[src/rtl/if_id_pkg.sv]
// Shared types and defaults for the IF/ID instruction buffer.
package if_id_pkg;

  localparam int IF_ID_DEPTH = 8;

  typedef enum logic {
    THREAD1 = 1'b0,
    THREAD2 = 1'b1
  } THREAD_ID;

  typedef struct packed {
    logic [31:0] inst;
    logic [63:0] pc;
  } FETCH_ENTRY;

endpackage

[src/rtl/if_id_buffer_inst_fifo.sv]
// inst_fifo: one thread's circular instruction queue with a single push port,
// two read ports (head, head+1), a 0-2 entry pop and a synchronous flush.
module inst_fifo
  import if_id_pkg::*;
#(
  parameter int DEPTH = IF_ID_DEPTH
) (
  input  logic                     clock,
  input  logic                     reset,
  input  logic                     flush,
  input  logic                     push,
  input  logic [31:0]              push_inst,
  input  logic [63:0]              push_pc,
  input  logic [1:0]               pop_count,
  output logic [31:0]              head_inst,
  output logic [63:0]              head_pc,
  output logic [31:0]              next_inst,
  output logic [63:0]              next_pc,
  output logic [$clog2(DEPTH):0]   count,
  output logic                     full
);

  localparam int PW = $clog2(DEPTH);
  localparam int CW = PW + 1;

  FETCH_ENTRY      mem [DEPTH];
  logic [PW-1:0]   head;
  logic [PW-1:0]   tail;
  logic [PW-1:0]   head_plus1;
  logic            wr_en;

  // Full is judged on the pre-pop count, so a push into a full queue is dropped
  // even when a pop frees a slot in the same cycle.
  assign full       = (count == CW'(DEPTH));
  assign wr_en      = push && !full && !flush && !reset;
  assign head_plus1 = head + PW'(1);

  always_ff @(posedge clock) begin
    if (reset || flush) begin
      head  <= '0;
      tail  <= '0;
      count <= '0;
    end else begin
      if (wr_en)
        tail <= tail + PW'(1);
      head  <= head + PW'(pop_count);
      count <= count + CW'(wr_en) - CW'(pop_count);
    end
  end

  always_ff @(posedge clock) begin
    if (wr_en)
      mem[tail] <= '{inst: push_inst, pc: push_pc};
  end

  assign head_inst = mem[head].inst;
  assign head_pc   = mem[head].pc;
  assign next_inst = mem[head_plus1].inst;
  assign next_pc   = mem[head_plus1].pc;

endmodule

[src/rtl/if_id_buffer.sv]
// if_id_buffer: per-thread fetch queues feeding two decode slots, oldest first.
// Optional same-cycle bypass of an incoming push is enabled by IF_ID_BUFFER_BYPASS_EN.
module if_id_buffer
  import if_id_pkg::*;
#(
  parameter int DEPTH = IF_ID_DEPTH
) (
  input  logic        clock,
  input  logic        reset,
  input  logic        is_two_threads,
  input  logic [31:0] thread1_inst_in,
  input  logic [31:0] thread2_inst_in,
  input  logic        thread1_inst_valid,
  input  logic        thread2_inst_valid,
  input  logic [63:0] thread1_pc_in,
  input  logic [63:0] thread2_pc_in,
  input  logic        thread1_branch_is_taken,
  input  logic        thread2_branch_is_taken,
  input  logic        dispatch_stall,
  input  logic        thread1_dispatch_stall,
  input  logic        thread2_dispatch_stall,
  output logic        thread1_buffer_full,
  output logic        thread2_buffer_full,
  output logic [31:0] inst_out_0,
  output logic [31:0] inst_out_1,
  output logic [63:0] pc_out_0,
  output logic [63:0] pc_out_1,
  output logic        thread_id_0,
  output logic        thread_id_1,
  output logic        valid_0,
  output logic        valid_1
);

  localparam int CW = $clog2(DEPTH) + 1;

  logic [31:0]   push_inst [2];
  logic [63:0]   push_pc   [2];
  logic          q_flush   [2];
  logic          q_push    [2];
  logic [1:0]    q_pop     [2];
  logic [31:0]   head_inst [2];
  logic [63:0]   head_pc   [2];
  logic [31:0]   next_inst [2];
  logic [63:0]   next_pc   [2];
  logic [CW-1:0] q_count   [2];
  logic          q_full    [2];
  logic          push_ok   [2];

  logic          byp0;
  logic          byp1;
  logic          present0;
  logic          present1;
  logic          slot1_stall;
  logic          slot1_flush;
  logic [31:0]   slot0_inst;
  logic [63:0]   slot0_pc;
  logic [31:0]   slot1_inst;
  logic [63:0]   slot1_pc;
  THREAD_ID      slot1_tid;

  assign push_inst[0] = thread1_inst_in;
  assign push_inst[1] = thread2_inst_in;
  assign push_pc[0]   = thread1_pc_in;
  assign push_pc[1]   = thread2_pc_in;
  assign q_flush[0]   = thread1_branch_is_taken;
  assign q_flush[1]   = is_two_threads && thread2_branch_is_taken;

  assign push_ok[0] = thread1_inst_valid && !q_full[0] && !thread1_branch_is_taken;
  assign push_ok[1] = is_two_threads && thread2_inst_valid && !q_full[1] && !thread2_branch_is_taken;

  for (genvar t = 0; t < 2; t++) begin : g_fifo
    inst_fifo #(.DEPTH(DEPTH)) u_fifo (
      .clock     (clock),
      .reset     (reset),
      .flush     (q_flush[t]),
      .push      (q_push[t]),
      .push_inst (push_inst[t]),
      .push_pc   (push_pc[t]),
      .pop_count (q_pop[t]),
      .head_inst (head_inst[t]),
      .head_pc   (head_pc[t]),
      .next_inst (next_inst[t]),
      .next_pc   (next_pc[t]),
      .count     (q_count[t]),
      .full      (q_full[t])
    );
  end

  // A push bypasses only when it would be the very next entry its slot shows.
`ifdef IF_ID_BUFFER_BYPASS_EN
  assign byp0 = push_ok[0] && (q_count[0] == '0);
  assign byp1 = is_two_threads ? (push_ok[1] && (q_count[1] == '0))
                               : (push_ok[0] && (q_count[0] == CW'(1)));
`else
  assign byp0 = 1'b0;
  assign byp1 = 1'b0;
`endif

  assign present0    = (q_count[0] != '0) || byp0;
  assign present1    = is_two_threads ? ((q_count[1] != '0) || byp1)
                                      : ((q_count[0] >= CW'(2)) || byp1);
  assign slot1_stall = is_two_threads ? thread2_dispatch_stall : thread1_dispatch_stall;
  assign slot1_flush = is_two_threads ? thread2_branch_is_taken : thread1_branch_is_taken;

  assign valid_0 = present0 && !dispatch_stall && !thread1_dispatch_stall && !thread1_branch_is_taken;
  assign valid_1 = present1 && !dispatch_stall && !slot1_stall && !slot1_flush;

  // A dispatched bypass entry is consumed directly and never enters its queue.
  always_comb begin
    q_push[0] = push_ok[0];
    q_push[1] = push_ok[1];
    q_pop[0]  = 2'd0;
    q_pop[1]  = 2'd0;
    if (valid_0) begin
      if (byp0)
        q_push[0] = 1'b0;
      else
        q_pop[0] = 2'd1;
    end
    if (valid_1) begin
      if (is_two_threads) begin
        if (byp1)
          q_push[1] = 1'b0;
        else
          q_pop[1] = 2'd1;
      end else begin
        if (byp1)
          q_push[0] = 1'b0;
        else
          q_pop[0] = q_pop[0] + 2'd1;
      end
    end
  end

  always_comb begin
    slot0_inst = byp0 ? thread1_inst_in : head_inst[0];
    slot0_pc   = byp0 ? thread1_pc_in   : head_pc[0];
    if (is_two_threads) begin
      slot1_inst = byp1 ? thread2_inst_in : head_inst[1];
      slot1_pc   = byp1 ? thread2_pc_in   : head_pc[1];
      slot1_tid  = THREAD2;
    end else begin
      slot1_inst = byp1 ? thread1_inst_in : next_inst[0];
      slot1_pc   = byp1 ? thread1_pc_in   : next_pc[0];
      slot1_tid  = THREAD1;
    end
  end

  assign inst_out_0  = valid_0 ? slot0_inst : '0;
  assign pc_out_0    = valid_0 ? slot0_pc   : '0;
  assign thread_id_0 = THREAD1;
  assign inst_out_1  = valid_1 ? slot1_inst : '0;
  assign pc_out_1    = valid_1 ? slot1_pc   : '0;
  assign thread_id_1 = valid_1 ? slot1_tid  : THREAD1;

  assign thread1_buffer_full = q_full[0];
  assign thread2_buffer_full = q_full[1];

endmodule

[config.mk]
export PLATFORM = asap7
export DESIGN_NAME = if_id_buffer
export DESIGN_NICKNAME = d
export VERILOG_FILES = /design/src/rtl/if_id_pkg.sv /design/src/rtl/if_id_buffer_inst_fifo.sv /design/src/rtl/if_id_buffer.sv
export SDC_FILE = /design/constraint.sdc
export NUM_CORES = 2
export LEC_CHECK = 0
export ABC_AREA = 1
export BUFFER_PORTS_ARGS = -buffer_cell BUFx2_ASAP7_75t_R
export CAP_MARGIN = 5
export CELL_PAD_IN_SITES_DETAIL_PLACEMENT = 1
export CELL_PAD_IN_SITES_GLOBAL_PLACEMENT = 1
export CORE_MARGIN = 1
export CORE_UTILIZATION = 30
export CORNER = BC
export DETAILED_ROUTE_END_ITERATION = 6
export PLACE_DENSITY = 0.63
export SLEW_MARGIN = 40
export SYNTH_ARGS = -nofsm -noshare
export SYNTH_HDL_FRONTEND = slang
export SYNTH_SLANG_ARGS = --single-unit
[constraint.sdc]
# times in ps, capacitances in fF
create_clock -name clock -period 270 [get_ports clock]
set_input_delay 27 -clock clock [delete_from_list [all_inputs] [get_ports clock]]
set_output_delay 27 -clock clock [all_outputs]
set_load 5 [all_outputs]
# Word level (Yosys, flattened, before mapping)
# Memories as Yosys holds them, arrays and structs flattened. A register that Yosys moved wholly into a read port is not among the register bits.
# Index checks and enable logic that the tools add are counted.
# Widths: inputs -> output; s select.
[totals]
register_bits = 20
latchBits = 0
ramBits = 1536
romBits = 0
output_inout_bits = 198
elab_cells = 74
memories = 2
[classes]
add_sub_neg = 10
n_mul = 0
div_mod_pow = 0
order_cmp = 1
eq_ne = 2
n_shift = 0
muxes = 21
bitwise_logic = 0
reduce_logical = 32
[mem_list]
columns = ["name", "depth", "word_bits", "rd", "rd_ports_with_merged_regs", "write_ports", "line", "rtl"]
rows = [
  ["g_fifo[0].u_fifo.mem", 8, 96, 2, 1, 1, "if_id_buffer_inst_fifo.sv:26", "FETCH_ENTRY mem [DEPTH];"],
  ["g_fifo[1].u_fifo.mem", 8, 96, 1, 1, 1, "if_id_buffer_inst_fifo.sv:26", ""],
]
[op_table]
columns = ["cell", "count"]
rows = [
  ["$mux 64", 3],
  ["$mux 32", 3],
  ["$logic_and 1x1->1", 18],
  ["$mux 1", 11],
  ["$logic_not 1->1", 10],
  ["$add 3x1->3 const B", 3],
  ["$add 4x1->4", 2],
  ["$eq 4x4->1 const B", 2],
  ["$reduce_bool 4->1", 2],
  ["$sub 4x2->4", 2],
  ["$add 3x2->3", 2],
  ["$mux 3", 2],
  ["$ge 4x2->1 const B", 1],
  ["$mux 4", 1],
  ["$add 2x1->2 const B", 1],
  ["$logic_or 1x1->1", 2],
  ["$mux 2", 1],
]

# Longest topological paths before layout
[logic_depth]
ltp_word = 10
depth_mapped = 13
ltp_nobuf = 12

# Cells and area by module
# Synthesis repeated with hierarchy kept, for this count alone.
[hier_totals]
hier_cells = 14287
hier_area_um2 = 1641.635
[modules_own_cells]
columns = ["module", "instances", "cells_per_inst", "area_per_inst_um2", "seq_area_each_um2"]
rows = [
  ["inst_fifo at g_fifo[0].u_fifo", 1, 6903, 801.550, 226.865],
  ["inst_fifo at g_fifo[1].u_fifo", 1, 6913, 799.640, 226.865],
  ["if_id_buffer", 1, 471, 40.445, 0.000],
]

# Least setup slack after synthesis
# Ideal clock, no wire load.
[synth_timing]
kind = "register to register"
start = "register g_fifo[0].u_fifo.count[2]"
end = "register g_fifo[0].u_fifo.count[1]"
setup_ps = 15.1
arrival_ps = 245.6
setup_slack_ps = 9.3
path_stages_with_launch = 11
n_path_buf = 0
cell_sequence = "DFFHQNx1 -> NAND2x1 -> NOR2x1 -> NOR2x1 -> XOR2x2 -> NOR2x2 -> OAI21x1 -> AOI21x1 -> INVx1 -> FAx1 -> AND2x2"
[synth_via]
elab_chain_cells = 9
elab_cells_between_ends = 22
classes_between = "add/sub: 3; order compare: 1; eq/ne: 1; mux: 4; reduce/logical: 13"
[synth_lines]
columns = ["element", "line", "rtl"]
rows = [
  ["from (decl)", "if_id_buffer_inst_fifo.sv:19", "output logic [$clog2(DEPTH):0] count,"],
  ["from (signal assigned)", "if_id_buffer_inst_fifo.sv:47", "count <= count + CW'(wr_en) - CW'(pop_count);"],
  ["$eq 4x4->1 or $reduce_bool 4->1 (tied branches)", "if_id_buffer_inst_fifo.sv:34, if_id_buffer.sv:99", ""],
  ["$logic_not 1->1 or $logic_and 1x1->1 (tied branches)", "if_id_buffer_inst_fifo.sv:35, if_id_buffer.sv:68, if_id_buffer.sv:105", ""],
  ["$logic_and 1x1->1 (on tied branches) (2 in a row)", "if_id_buffer.sv:68, if_id_buffer.sv:105", ""],
  ["$logic_and 1x1->1 or $mux 1 (tied branches)", "if_id_buffer_inst_fifo.sv:35, if_id_buffer.sv:114", ""],
  ["$logic_and 1x1->1 or $add 2x1->2 (tied branches)", "if_id_buffer_inst_fifo.sv:35, if_id_buffer.sv:130", ""],
  ["$logic_and 1x1->1 or $mux 2 (tied branches)", "if_id_buffer_inst_fifo.sv:35, if_id_buffer.sv:121", ""],
  ["$add 4x1->4 or $mux 4 (tied branches)", "if_id_buffer_inst_fifo.sv:47, if_id_buffer.sv:120", ""],
  ["$sub 4x2->4 (*)", "if_id_buffer_inst_fifo.sv:47", ""],
]
# Every way passes the cells marked *; elsewhere a longest branch is shown, timed or not.
# A chain may end at the register's enable or synchronous reset.

# Final worst setup path
[layout_timing]
start = "register g_fifo[0].u_fifo.head[1]"
end = "output port inst_out_1[15]"
[layout_via]
elab_chain_cells = 4
[layout_lines]
columns = ["element", "line", "rtl"]
rows = [
  ["from (decl)", "if_id_buffer_inst_fifo.sv:27", "logic [PW-1:0] head;"],
  ["from (signal assigned)", "if_id_buffer_inst_fifo.sv:46", "head <= head + PW'(pop_count);"],
  ["$add 3x1->3", "if_id_buffer_inst_fifo.sv:36", "assign head_plus1 = head + PW'(1);"],
  ["$mem_v2 8x96", "n/a", ""],
  ["$mux 32", "if_id_buffer.sv:138", "if (is_two_threads) begin"],
  ["$mux 32", "if_id_buffer.sv:152", "assign inst_out_1 = valid_1 ? slot1_inst : '0;"],
  ["to (decl)", "if_id_buffer.sv:25", "output logic [31:0] inst_out_1,"],
]
# No other way between the ends.

==> out/metrics.cfg <==
[outcome]
status=finished, violations left
failed_checks=setup timing

[synth]
ys_seq_area_share_pct=39.8
avgSynthCellArea_um2=0.123
synth_area_um2=1140
synth-seq-cells=1556
synth_area_leader_cell=DFFHQNx1
synthCells=9241
synth_top_area_share_pct=39.8
synth_area_leaders=DFFHQNx1 40%, AO21x1 19%, OA21x2 8.3%, NOR2x1 7.5%, NAND2x1 7.0%
syn-num-nets=9445
synth_cell_types=44
ys_warn_count=1

[detailed_routing]
wirelength_um=38100
drt_pre_antenna_iters=4
dr_total_vias=93600
drc=0
drtIter0Drc=1806
avgViaCountPerCell=7.88
detail-route-antenna-nets=0
wire_per_inst_um=3.21

[critical_path]
critPathKind=reg2out
cp-end-kind=output port
cp.required_ps=243
critPathArrivalTime_ps=367
cp-start-kind=flip-flop
cp_max_fo=23

[grt]
grt_pass1_vias=85500
use_m3_pct=21.6
grt_max_degree=55
use_m4_pct=2.48
grtUsageTotal_pct=10.7
grt_use_m2_pct=26.7
grt_first_pass_wirelength_um=53800
grt_overflow=0
grt_most_used_layer=M2

[finish]
syn2layout_area_growth_pct=21.8
layout_commonest_cell=AO21x1
n_antenna_cell=0
finalNetCount=11300
layout_common_cells=2,450 x AO21x1, 1,584 x BUFx2, 1,550 x DFFHQNx1
n_fill_cell=22100
drive_above_1_share_pct=35.4

[sta]
finalCritPeriodShare_pct=146
period_minus_slack_ps=394
worst_pin_slew_ps=142
hold_viol=0
hold_ws_ps=19.5
fmax_mhz=2540
grt_setup_unrepaired=true
setup_violations=333
setup_slack_ps=-124
slew-limit-headroom_pct=55.5
finalClockSkew_ps=10.7
slew_viol_final=0

[pwr]
combPwrFrac_pct=15.0
p_switching_mw=5.23
p_leak_nw=1050
ir_drop_uv=7340
clock_power_share_pct=40.4
power_density_nw_per_um2=15700
total_power_mw=21.7
internal-power_mw=16.5
seq_power_share_pct=44.5
sw_frac_of_total_pct=24.1

[clock_tree]
clk_pin_slew_worst_paths_ps=15
clk_latency_ps=97
cts_buffers=93
cts_tree=done
htree_levels=3
clk_path_buf_depth=4
root_buffer=BUFx16f
clock-sinks=1556

[floorplanning]
fp.dieArea_um2=4050
die_w_um=63.6
initial_utilization_pct=30.2
rows=227
die_h_um=63.6
num_io_pins=400
coreArea_um2=3770

[placement]
port_buffers=398
dpl.hpwl_um=26500
routabilityCongestion=0.582

[hold_path]
hold_path.class=in2reg

[flow_run]
drv_cap=0

[power groups by stage]
stage | clock network, mW | logic [mW] | registers, mW
after CTS | 8.85 | 3.22 | 9.69
after global placement | 0 | 2.70 | 9.98
final | 8.79 | 3.26 | 9.68
after global routing | 9.10 | 3.41 | 9.69
after detailed placement | 0 | 2.72 | 9.98
after floorplan | 0 | 2.09 | 9.94
[kinds of logic (layout without fill, tap and decap cells)]
group	count (synthesis)	in the layout	share of synthesized area [%]
AO/OA/AOI/OAI	4075	4075	35.1
XOR/XNOR	5	5	0.0704
adder cells (fa/ha/maj)	2	2	0.0358
buffers and inverters	1531	3477	8.80
flip-flops	1556	1556	39.8
other	1	1	0.00384
AND/OR/NAND/NOR	2071	2072	16.1
[sequential cells by signal, indices dropped and copies added (netlist names)]
signal and cells:
g_fifo.u_fifo.tail 6, g_fifo.u_fifo.head 6, g_fifo.u_fifo.count 8, g_fifo.u_fifo.mem 1536
[synth_stat cells (all sizes together)]
| master | number |
|---|---|
| XNOR2 | 3 |
| AO221 | 59 |
| NAND2 | 920 |
| OAI22 | 9 |
| NOR3 | 9 |
| AOI211 | 69 |
| OAI21 | 97 |
| AOI22 | 23 |
| AND3 | 69 |
| AO21 | 2475 |
| DFFHQN | 1556 |
| AOI21 | 84 |
| OA21 | 924 |
| OA211 | 48 |
| NOR2 | 976 |
| OR4 | 2 |
| OR5 | 2 |
| AND2 | 42 |
| AO32 | 75 |
| INV | 750 |
| NAND3 | 2 |
| FA | 2 |
| XOR2 | 2 |
| OR2 | 9 |
| BUF | 781 |
| AOI221 | 4 |
| OA22 | 55 |
| OR3 | 39 |
| AND4 | 1 |
| TIELO | 1 |
| AO22 | 153 |
[per-layer routing]
metal | routed length (um) | vias up | part of all wire (%)
M6 | 2 | 4 | 0.0052
M3 | 17900 | 4665 | 47
M5 | 735 | 5 | 1.9
M7 | 12 | - | 0.031
M4 | 3410 | 488 | 9.0
M1 | - | 34800 | -
M2 | 16000 | 53500 | 42
[path summary, 6_finish.rpt]
kind,cells past startpoint,slack [ps],end,startpoint
setup / recovery,11,-124,inst_out_1[15],g_fifo[0].u_fifo.head[1]
hold reg to reg,2,45,g_fifo[1].u_fifo.mem[3][88],g_fifo[1].u_fifo.mem[3][88]
hold / removal,7,19,g_fifo[0].u_fifo.mem[0][90],thread1_inst_in[26]
setup reg to reg,11,-15,g_fifo[0].u_fifo.mem[5][56],g_fifo[0].u_fifo.count[1]
[final cells by class]
| class | count | area, um^2 | share of cell area, % |
|---|---|---|---|
| multi-input combinational | 6154 | 589 | 42.4 |
| tap | 683 | 19.9 | 1.44 |
| tie | 1 | 0.0437 | 0.00315 |
| clock buffer | 135 | 47.9 | 3.45 |
| sequential | 1556 | 454 | 32.7 |
| timing repair buffer | 2563 | 240 | 17.3 |
| clock inverter | 29 | 3.50 | 0.252 |
| inverter | 750 | 33.4 | 2.41 |
[critical path: stages (launching register included)]
cell	delay, ps
DFFHQNx3	55
BUFx12f	18
INVx8	7
BUFx12f	14
BUFx12f	28
NAND2x1	12
AND3x1	19
AO21x1	11
OA211x2	21
NOR2x1	9
AO22x1	22
BUFx3	18
[per-stage QoR]
stage / setup WS, ps / util [%] / TNS [ps] / instance area [um^2] / cells
final: -124 / 36.8 / -20525 / 1390 / 11900
after global routing: -134 / 36.8 / -25593 / 1390 / 11900
after CTS: -131 / 36.2 / -23745 / 1370 / 11800
after detailed placement: -18.4 / 31.9 / -973 / 1200 / 10200
after global placement: -17.7 / 31.9 / -865 / 1200 / 10200
after floorplan: 9.34 / - / 0 / 1140 / 9241
[timing repair]
action                                   CTS  global route
endpoints found under the setup margin   199           507
cloned                                    10            23
pin swaps                                 27            92
hold buffers                            1317             0
hold endpoints to repair                1556             0
gates resized for setup                  357           285
setup buffers                             36            86
Note: power is estimated with default switching activity, not from simulation.
